<file path="src/rtl/tdpr_arbiter_pkg.sv">
// Shared constants and helpers for the true dual-port RAM arbiter.
// Port indices select per-port arrays; rr_inc advances a round-robin index.
package tdpr_pkg;

    localparam int DEF_ADDR_SIZE = 8;
    localparam int DEF_DATA_SIZE = 8;
    localparam int PORT_A        = 0;
    localparam int PORT_B        = 1;

    function automatic int rr_inc(input int idx, input int n);
        return ((idx + 1) >= n) ? 0 : (idx + 1);
    endfunction

endpackage

</file>
<file path="src/rtl/tdpr_arbiter_if.sv">
// Requester-side bus of the arbiter: packed per-requester request fields,
// grants and read-return data.
interface tdpr_arbiter_if
    import tdpr_pkg::*;
#(
    parameter int N         = 4,
    parameter int ADDR_SIZE = DEF_ADDR_SIZE,
    parameter int DATA_SIZE = DEF_DATA_SIZE
);
    logic [N-1:0]           req;
    logic [N-1:0]           we;
    logic [N*ADDR_SIZE-1:0] addr;
    logic [N*DATA_SIZE-1:0] wdata;
    logic [N-1:0]           gnt;
    logic [N-1:0]           rvalid;
    logic [N*DATA_SIZE-1:0] rdata;

    modport master (output req, we, addr, wdata, input gnt, rvalid, rdata);
    modport slave  (input req, we, addr, wdata, output gnt, rvalid, rdata);
endinterface

</file>
<file path="src/rtl/tdpr_arbiter_rr_pick.sv">
// Combinational round-robin picker: first requester at or after start
// (wrapping mod N) that is not masked out by excl.
module rr_pick #(
    parameter int N  = 4,
    parameter int IW = 2
) (
    input  logic [N-1:0]  req,
    input  logic [IW-1:0] start,
    input  logic [N-1:0]  excl,
    output logic          found,
    output logic [IW-1:0] idx
);
    int j;

    // Wrapping scan from start; the first eligible index wins.
    always_comb begin
        found = 1'b0;
        idx   = {IW{1'b0}};
        j     = 0;
        for (int k = 0; k < N; k++) begin
            j = int'(start) + k;
            j = (j >= N) ? (j - N) : j;
            if (!found && req[j] && !excl[j]) begin
                found = 1'b1;
                idx   = IW'(j);
            end else begin
                found = found;
            end
        end
    end
endmodule

</file>
<file path="src/rtl/tdpr_arbiter.sv">
// Round-robin arbiter sharing both ports of a true dual-port RAM among N
// requesters, with same-address conflict suppression and read-data return.
module tdpr_arbiter
    import tdpr_pkg::*;
#(
    parameter int N         = 4,
    parameter int ADDR_SIZE = DEF_ADDR_SIZE,
    parameter int DATA_SIZE = DEF_DATA_SIZE,
    parameter int CNT_SIZE  = 16
) (
    input  logic                 clk,
    input  logic                 rst_n,
    tdpr_arbiter_if.slave        bus,
    output logic                 ram_en_a,
    output logic                 ram_we_a,
    output logic [ADDR_SIZE-1:0] ram_addr_a,
    output logic [DATA_SIZE-1:0] ram_din_a,
    input  logic [DATA_SIZE-1:0] ram_dout_a,
    output logic                 ram_en_b,
    output logic                 ram_we_b,
    output logic [ADDR_SIZE-1:0] ram_addr_b,
    output logic [DATA_SIZE-1:0] ram_din_b,
    input  logic [DATA_SIZE-1:0] ram_dout_b,
    output logic [CNT_SIZE-1:0]  coll_cnt
);
    localparam int IW = $clog2(N);
    localparam logic [CNT_SIZE-1:0] CNT_ONE = CNT_SIZE'(1);
    localparam logic [CNT_SIZE-1:0] CNT_MAX = {CNT_SIZE{1'b1}};

    logic [IW-1:0]        ptr_r;
    logic [1:0]           found_s;
    logic [1:0]           grant_s;
    logic [IW-1:0]        win_s [2];
    logic [N-1:0]         excl_s;
    logic                 coll_s;
    logic [ADDR_SIZE-1:0] win_addr_s [2];
    logic [DATA_SIZE-1:0] win_data_s [2];
    logic [1:0]           win_we_s;
    logic [1:0]           rd_vld_r;
    logic [IW-1:0]        owner_r [2];
    logic [CNT_SIZE-1:0]  coll_cnt_r;

    // B scans from the same pointer but skips A's winner, so it lands on the next requester.
    assign excl_s = found_s[PORT_A] ? (N'(1) << win_s[PORT_A]) : {N{1'b0}};

    rr_pick #(.N(N), .IW(IW)) u_pick_a (
        .req(bus.req), .start(ptr_r), .excl({N{1'b0}}),
        .found(found_s[PORT_A]), .idx(win_s[PORT_A])
    );

    rr_pick #(.N(N), .IW(IW)) u_pick_b (
        .req(bus.req), .start(ptr_r), .excl(excl_s),
        .found(found_s[PORT_B]), .idx(win_s[PORT_B])
    );

    // Mux winner fields, apply the collision rule and drive grants and RAM pins.
    always_comb begin
        for (int p = 0; p < 2; p++) begin
            win_addr_s[p] = bus.addr[win_s[p]*ADDR_SIZE +: ADDR_SIZE];
            win_data_s[p] = bus.wdata[win_s[p]*DATA_SIZE +: DATA_SIZE];
            win_we_s[p]   = bus.we[win_s[p]];
        end
        coll_s = found_s[PORT_A] && found_s[PORT_B] &&
                 (win_addr_s[PORT_A] == win_addr_s[PORT_B]) &&
                 (win_we_s[PORT_A] || win_we_s[PORT_B]);
        grant_s[PORT_A] = rst_n && found_s[PORT_A];
        grant_s[PORT_B] = rst_n && found_s[PORT_B] && !coll_s;
        bus.gnt = ({N{grant_s[PORT_A]}} & (N'(1) << win_s[PORT_A])) |
                  ({N{grant_s[PORT_B]}} & (N'(1) << win_s[PORT_B]));
        ram_en_a   = grant_s[PORT_A];
        ram_we_a   = grant_s[PORT_A] && win_we_s[PORT_A];
        ram_addr_a = grant_s[PORT_A] ? win_addr_s[PORT_A] : {ADDR_SIZE{1'b0}};
        ram_din_a  = grant_s[PORT_A] ? win_data_s[PORT_A] : {DATA_SIZE{1'b0}};
        ram_en_b   = grant_s[PORT_B];
        ram_we_b   = grant_s[PORT_B] && win_we_s[PORT_B];
        ram_addr_b = grant_s[PORT_B] ? win_addr_s[PORT_B] : {ADDR_SIZE{1'b0}};
        ram_din_b  = grant_s[PORT_B] ? win_data_s[PORT_B] : {DATA_SIZE{1'b0}};
    end

    // Pointer, read-return ownership and saturating collision counter.
    always_ff @(posedge clk or negedge rst_n) begin
        if (!rst_n) begin
            ptr_r      <= {IW{1'b0}};
            rd_vld_r   <= 2'b00;
            owner_r[0] <= {IW{1'b0}};
            owner_r[1] <= {IW{1'b0}};
            coll_cnt_r <= {CNT_SIZE{1'b0}};
        end else begin
            if (grant_s[PORT_B]) begin
                ptr_r <= IW'(rr_inc(int'(win_s[PORT_B]), N));
            end else if (grant_s[PORT_A]) begin
                ptr_r <= IW'(rr_inc(int'(win_s[PORT_A]), N));
            end else begin
                ptr_r <= ptr_r;
            end
            for (int p = 0; p < 2; p++) begin
                rd_vld_r[p] <= grant_s[p] && !win_we_s[p];
                owner_r[p]  <= win_s[p];
            end
            if (coll_s && (coll_cnt_r != CNT_MAX)) begin
                coll_cnt_r <= coll_cnt_r + CNT_ONE;
            end else begin
                coll_cnt_r <= coll_cnt_r;
            end
        end
    end

    // Route each port's registered RAM data to the requester that owns it.
    always_comb begin
        bus.rvalid = {N{1'b0}};
        bus.rdata  = {(N*DATA_SIZE){1'b0}};
        for (int i = 0; i < N; i++) begin
            bus.rvalid[i] = (rd_vld_r[PORT_A] && (owner_r[PORT_A] == IW'(i))) ||
                            (rd_vld_r[PORT_B] && (owner_r[PORT_B] == IW'(i)));
            if (rd_vld_r[PORT_A] && (owner_r[PORT_A] == IW'(i))) begin
                bus.rdata[i*DATA_SIZE +: DATA_SIZE] = ram_dout_a;
            end else if (rd_vld_r[PORT_B] && (owner_r[PORT_B] == IW'(i))) begin
                bus.rdata[i*DATA_SIZE +: DATA_SIZE] = ram_dout_b;
            end else begin
                bus.rdata[i*DATA_SIZE +: DATA_SIZE] = {DATA_SIZE{1'b0}};
            end
        end
    end

    assign coll_cnt = coll_cnt_r;
endmodule
</file>
<file path="src/flat_wrapper.sv">
// flat-port wrapper written by rule: the top's interface ports become plain ports
module tdpr_arbiter_flat import tdpr_pkg::*;
#(
    parameter int N         = 4,
    parameter int ADDR_SIZE = DEF_ADDR_SIZE,
    parameter int DATA_SIZE = DEF_DATA_SIZE,
    parameter int CNT_SIZE  = 16
)
  (clk, rst_n, ram_en_a, ram_we_a, ram_addr_a, ram_din_a, ram_dout_a, ram_en_b, ram_we_b, ram_addr_b, ram_din_b, ram_dout_b, coll_cnt, bus_req, bus_we, bus_addr, bus_wdata, bus_gnt, bus_rvalid, bus_rdata);
  tdpr_arbiter_if #(.N(N), .ADDR_SIZE(ADDR_SIZE), .DATA_SIZE(DATA_SIZE)) bus_i ();
  input  logic clk;
  input  logic rst_n;
  output logic ram_en_a;
  output logic ram_we_a;
  output logic [ADDR_SIZE-1:0] ram_addr_a;
  output logic [DATA_SIZE-1:0] ram_din_a;
  input  logic [DATA_SIZE-1:0] ram_dout_a;
  output logic ram_en_b;
  output logic ram_we_b;
  output logic [ADDR_SIZE-1:0] ram_addr_b;
  output logic [DATA_SIZE-1:0] ram_din_b;
  input  logic [DATA_SIZE-1:0] ram_dout_b;
  output logic [CNT_SIZE-1:0] coll_cnt;
  input wire logic [$bits(bus_i.req)-1:0] bus_req;
  input wire logic [$bits(bus_i.we)-1:0] bus_we;
  input wire logic [$bits(bus_i.addr)-1:0] bus_addr;
  input wire logic [$bits(bus_i.wdata)-1:0] bus_wdata;
  output wire logic [$bits(bus_i.gnt)-1:0] bus_gnt;
  output wire logic [$bits(bus_i.rvalid)-1:0] bus_rvalid;
  output wire logic [$bits(bus_i.rdata)-1:0] bus_rdata;
  assign bus_i.req = bus_req;
  assign bus_i.we = bus_we;
  assign bus_i.addr = bus_addr;
  assign bus_i.wdata = bus_wdata;
  assign bus_gnt = bus_i.gnt;
  assign bus_rvalid = bus_i.rvalid;
  assign bus_rdata = bus_i.rdata;
  tdpr_arbiter #(.N(N), .ADDR_SIZE(ADDR_SIZE), .DATA_SIZE(DATA_SIZE), .CNT_SIZE(CNT_SIZE)) u_core (.clk(clk), .rst_n(rst_n), .bus(bus_i), .ram_en_a(ram_en_a), .ram_we_a(ram_we_a), .ram_addr_a(ram_addr_a), .ram_din_a(ram_din_a), .ram_dout_a(ram_dout_a), .ram_en_b(ram_en_b), .ram_we_b(ram_we_b), .ram_addr_b(ram_addr_b), .ram_din_b(ram_din_b), .ram_dout_b(ram_dout_b), .coll_cnt(coll_cnt));
endmodule
</file>
<file path="config.mk">
export PLATFORM = asap7
export DESIGN_NAME = tdpr_arbiter_flat
export DESIGN_NICKNAME = d
export VERILOG_FILES = /design/src/rtl/tdpr_arbiter_pkg.sv /design/src/rtl/tdpr_arbiter_if.sv /design/src/rtl/tdpr_arbiter_rr_pick.sv /design/src/rtl/tdpr_arbiter.sv /design/src/flat_wrapper.sv
export SDC_FILE = /design/constraint.sdc
export NUM_CORES = 1
export LEC_CHECK = 0
export BUFFER_PORTS_ARGS = -buffer_cell BUFx4_ASAP7_75t_R
export CAP_MARGIN = 15
export CORE_MARGIN = 0.5
export CORE_UTILIZATION = 50
export CORNER = TC
export CTS_CLUSTER_DIAMETER = 8
export DETAILED_ROUTE_END_ITERATION = 10
export GPL_TIMING_DRIVEN = 0
export PLACE_DENSITY = 0.83
export RECOVER_POWER = 25
export SLEW_MARGIN = 0
export SYNTH_ARGS = -nofsm -noshare
export SYNTH_HDL_FRONTEND = slang
export SYNTH_SLANG_ARGS = --single-unit
</file>
<file path="constraint.sdc">
# times in ps, capacitances in fF
create_clock -name clk -period 600 [get_ports clk]
set_clock_uncertainty 15 [all_clocks]
set_input_delay 30 -clock clk [delete_from_list [all_inputs] [get_ports clk]]
set_output_delay 30 -clock clk [all_outputs]
set_load 5 [all_outputs]
</file>
Word-level counts from Yosys, hierarchy flattened
Cells that the tools add are included.
- $add $sub $neg: 10
- $lt $le $gt $ge: 12
- eq/ne operators: 8
- shift-type cells: 6
- multiplexer cells: 77
- bitwise logic cells: 3
- reductions and logical operators: 58
- operator list (cell ; count):
    $lt 32x4->1 const B ; 4
    $mux 32 ; 4
    $shiftx 32x6->8 ; 4
    $mux 8 ; 12
    $mux 1 ; 34
    $logic_and 1x1->1 ; 33
    $bmux 1 s2 ; 14
    $mux 2 ; 12
    $logic_not 1->1 ; 17
    $add 16x1->16 const B ; 1
    $ne 16x16->1 const B ; 1
    $ge 3x3->1 const B ; 5
    $sub 3x3->4 const B ; 3
    $add 2x1->3 const B ; 3
    $and 4x4->4 ; 2
    $eq 2x2->1 const B ; 4
    $eq 8x8->1 ; 1
    $shl 1x2->4 const A ; 2
    $add 2x2->3 const B ; 2
    $lt 2x3->1 const B ; 2
    $logic_or 1x1->1 ; 5
    $eq 2x1->1 const B ; 2
    $logic_not 2->1 ; 2
    $mux 4 ; 1
    4 further kinds ; 4
- flip-flop bits (word level): 24
- input bits: 90
- logic and storage cells: 179

Logic depth before layout (Yosys ltp)
- word-level depth: 48
- mapped depth: 15

By module
Synthesis repeated with hierarchy kept, for this count alone.
- cell total of the unflattened synthesis: 489
- area total of the unflattened synthesis: 53.115 um^2
- modules (own cells, without submodules) (module ; times used ; cells each ; area each (um^2) ; sequential area each (um^2)):
    tdpr_arbiter ; 1 ; 445 ; 49.178 ; 9.098
    rr_pick ; 2 ; 22 ; 1.968 ; 0.000

Worst setup path after synthesis
OpenSTA, ideal clock, no wires.
- path kind: register -> output
- start point: register u_core.ptr_r[0]
- end point: output port bus_gnt[1]
- arrival: 459.0 ps
- data required time: 555.0 ps
- slack: 96.0 ps
- stages on the path, launching flop included: 16
- path through: DFFASRHQNx1 > BUFx6f > AND2x2 > AOI211x1 > OAI21x1 > INVx4 > BUFx6f > AO21x1 > OAI22x1 > AO21x1 > AND4x1 > AND4x1 > AO21x2 > INVx2 > BUFx3 > AO32x1
- cells in the longest elaborated chain, start to end: 48
- elaborated cells on any way between the ends: 116
- those cells by class: 7 x add/sub; 4 x order compare; 1 x eq/ne; 4 x shift; 61 x mux; 3 x bitwise; 36 x reduce/logical
- ends and longest elaborated chain (element ; line ; source):
    start: declaration ; tdpr_arbiter.sv:30 ; logic [IW-1:0] ptr_r;
    start signal: assignment ; tdpr_arbiter.sv:83 ; ptr_r <= {IW{1'b0}};
    start signal: assignment ; tdpr_arbiter.sv:90 ; ptr_r <= IW'(rr_inc(int'(win_s[PORT_B]), N));
    start signal: assignment ; tdpr_arbiter.sv:92 ; ptr_r <= IW'(rr_inc(int'(win_s[PORT_A]), N));
    $sub 2x3->4 / $ge 2x3->1 (equally long branches) ; tdpr_arbiter_rr_pick.sv:22 ; j = (j >= N) ? (j - N) : j;
    $mux 32 ; tdpr_arbiter_rr_pick.sv:22 ;
    $bmux 1 s2 ; tdpr_arbiter_rr_pick.sv:23 ; if (!found && req[j] && !excl[j]) begin
    $mux 1 (not written as such) (2 in a row) ; tdpr_arbiter_rr_pick.sv:23 ;
    $logic_not 1->1 ; tdpr_arbiter_rr_pick.sv:23 ;
    $logic_and 1x1->1 ; tdpr_arbiter_rr_pick.sv:23 ;
    $mux 1 ; tdpr_arbiter_rr_pick.sv:23 ;
    $logic_not 1->1 ; tdpr_arbiter_rr_pick.sv:23 ;
    (+31 left out) ; n/a ;
    $shiftx 32x6->8 / $bmux 1 s2 (equally long branches) ; tdpr_arbiter.sv:59, tdpr_arbiter.sv:61 ;
    $eq 8x8->1 / $mux 1 (equally long branches) ; tdpr_arbiter.sv:64, tdpr_arbiter.sv:61 ;
    $logic_and 1x1->1 / $logic_or 1x1->1 (equally long branches) ; tdpr_arbiter.sv:63, tdpr_arbiter.sv:65 ;
    $logic_and 1x1->1 ; tdpr_arbiter.sv:64 ; (win_addr_s[PORT_A] == win_addr_s[PORT_B]) &&
    $logic_not 1->1 ; tdpr_arbiter.sv:67 ; grant_s[PORT_B] = rst_n && found_s[PORT_B] && !coll_s;
    $logic_and 1x1->1 ; tdpr_arbiter.sv:67 ;
    $and 4x4->4 ; tdpr_arbiter.sv:69 ; ({N{grant_s[PORT_B]}} & (N'(1) << win_s[PORT_B]));
    $or 4x4->4 (*) ; tdpr_arbiter.sv:68 ; bus.gnt = ({N{grant_s[PORT_A]}} & (N'(1) << win_s[PORT_A])) |
    end: declaration ; flat_wrapper.sv:28 ; output wire logic [$bits(bus_i.gnt)-1:0] bus_gnt;
Mark *: on every way between the ends. The rest lies on a longest branch, timed or not. The select of a mux whose other input is x is not followed.

Worst setup path in the final report
- start point: register u_core.ptr_r[0]
- end point: output port bus_gnt[3]
Same word-level chain as after synthesis.

==> reports/qor.yml <==
status: "finished, final reports clean"
layout_common_cells: "BUFx4 (171), AND2x2 (92), AO21x1 (61)"
wl_per_cell_um: 2.01
wl_m3_um: 787
dp_hpwl_um: 1230
die_x_um: 11.3
root_buffer: "BUFx2"
via_per_inst: 7.07
finalSetupViolCount: 0
rr_worst_depth: 17
whs_endpoint: "u_core.rd_vld_r[1]$_DFF_PN0_"
io_pins: 182
m2_length_um: 499
htree_levels: 1
place.gp.congestion: 0.564
critPathCaptureType: "primary output"
grt_pass1_vias: 5159
fin_setup_tns_ps: 0
r2r_end: "u_core.coll_cnt[3]$_DFFE_PN0P_"
r2r_setup_slack_ps: 76
drtAntennaViolNets: 0
vias: 5426
tightest_slew_ps: 110
rows: 37
cp_max_fo: 10
hold_path_class: "input pin to flip-flop"
initial_core_util_pct: 51.7
routed.top_layer: "M5"
irDropWorstVdd_uv: 3550
timing.critical_path.mode_cell: "BUFx6f"
wl_m4_um: 176
ys_types: 43
worstPathCellList: "BUFx6f -> BUFx6f -> NOR3x1 -> OA21x2 -> AO211x2 -> INVx2 -> BUFx6f -> AND2x2 -> OR4x1 -> AND2x2 -> AOI22x1 -> AND4x2 -> AO21x2 -> INVx3 -> BUFx6f -> AO32x1 -> BUFx4"
clock_latency_ps: 48
fmax_ghz: 1.72
grt_pass1_wl_um: 2410
final_common_cell: "BUFx4"
max_stage_delay_ps: 67
tritoncts: "done"
syn_avg_cell_area_um2: 0.112
first_pass_iters: 4
ys_async_sr_fraction_pct: 100
start_kind: "flip-flop"
ys_seq_elements: 24
rsz0062_at_grt: "no"
synth_top_cell_area_share_pct: 17.3
hold_start: "bus_we[3]"
hold-worst-slack_ps: 8.36
ys.flop_type: "DFFASRHQNx1"
finalHoldViolations: 0
worst_ep_arrival_time_ps: 535
path_clk_slew_ps: 37
placed_area_um2: 74.2
synth_top_area_cell: "DFFASRHQNx1"
fin_crit_sh_pct: 96.7
fp.dieH_um: 11.3
diodes: 0
maxCapViolCount: 0
critical_path_class: "flip-flop to primary output"
fin_area_um2: 76.6
drv_slew: 0
cts.sinks: 24
p_per_area_nw_per_um2: 9580
place_inst: 747
yosys_warnings: 1
drt_iter0_markers: 140
wl_um: 1550
syn_area_um2: 52.7
cp.required_ps: 555
postSynthCellCount: 471
maxSlewHeadroom_pct: 65.7
ys_seq_area_share_pct: 17.3
overflow: 0
drive_gt1_share_pct: 58.4
multi_input_area_um2: 38.8
fin_crit_ps: 580
seq_area_um2: 9.10
ys_top_cells_by_area: "DFFASRHQNx1 (17%), AND2x2 (15%), AO21x1 (10%)"
syn_to_final_growth_pct: 45.2
grt_max_degree: 25
port_buffers: 179
core-area_um2: 102
dieArea_um2: 127
instances_no_fill: 768
cts_buffer_depth: 2
holdPathStages: 3
r2r-start: "u_core.ptr_r[0]$_DFFE_PN0P_"
p_leak_uw: 0.0745
total_power_uw: 733
drc: 0
grt_util_all_layers_pct: 14.6
cp_slowest_cell: "DFFASRHQNx1"
numCtsBuffers: 3
fillCellCount: 610
nNetsFinal: 786
[power by group]
group,total (µW),internal [µW],switching (µW)
clock,18.3,5.25,13.1
sequential,83.2,66.8,16.4
combinational,631,317,314
total,733,389,344
[area by class of cell]
cell class / instances / share of cell area (%)
multi-input cells: 370 / 50.7
repair buffers: 196 / 26.1
flip-flops and latches: 24 / 11.9
plain buffers: 34 / 4.11
well taps: 74 / 2.82
inverters: 43 / 2.65
tie cells: 24 / 1.37
clock buffers: 3 / 0.286
[synthesized netlist by cell type (10+ instances only)]
library cell	instances
AND2x2	92
OA211x2	19
AO22x1	33
NOR2x1	10
NAND2x1	16
INVx1	37
BUFx2	22
AND4x1	10
XNOR2x2	19
AND3x1	18
AOI21x1	14
OR3x1	17
AO21x1	61
OR2x2	13
DFFASRHQNx1	24
[sequential cells by signal, summed over array words and instances (netlist names)]
register and cells:
u_core.rd_vld_r 2, u_core.owner_r 4, u_core.ptr_r 2, u_core.coll_cnt 16
[cell families after synthesis]
| group | synth area share (%) |
|---|---|
| simple gates | 31.4 |
| compound gates | 34.7 |
| buf+inv | 9.51 |
| flops | 17.3 |
| xor+xnor | 6.77 |
| fa+ha+maj | 0.249 |
| other cells | 0.0829 |
[what timing repair did]
| action | 4_1_cts | 5_1_grt |
|---|---|---|
| resized for setup | 5 | 13 |
| hold buffers | 2 | 0 |
| setup buffers | 6 | 9 |
| setup endpoints to repair | 21 | 19 |
| pin swaps | 4 | 9 |
| endpoints found under the hold margin | 24 | 0 |
| cloned | 1 | 0 |
[worst max-delay path by stage]
stage	startpoint	end	slack (ps)	cells past startpoint
after floorplan	u_core.ptr_r[0]$_DFFE_PN0P_	bus_gnt[1]	96	15
after global placement	u_core.ptr_r[0]$_DFFE_PN0P_	ram_din_b[7]	34	16
after detailed placement	u_core.ptr_r[0]$_DFFE_PN0P_	ram_din_b[1]	31	16
after CTS	u_core.ptr_r[0]$_DFFE_PN0P_	ram_din_b[1]	1	17
after global routing	u_core.ptr_r[0]$_DFFE_PN0P_	bus_gnt[3]	2	16
final	u_core.ptr_r[0]$_DFFE_PN0P_	bus_gnt[3]	20	17
[layer usage]
metal / up-vias / track usage, %
M2: 2746 / 33.0
M3: 473 / 31.8
M4: 125 / 1.87
M5: 0 / 3.81
M7: - / 0
M6: 0 / 0
M1: 2082 / -
[worst max-delay path: cells and delay by family, from the launching register on]
family                 cells  cell delay [ps]
buffers and inverters      7              144
AND/OR/NAND/NOR            5              139
AO/OA/AOI/OAI              5              132
flip-flops                 1               67
[metrics by stage]
step                util (%)  setup WS [ps]
finish                  75.1           20.0
global route            75.1           1.79
CTS                     74.1           1.43
detailed placement      72.7           31.2
global placement        72.7           33.7
floorplan                  -           96.0
Power figures use the tool's default switching activity.
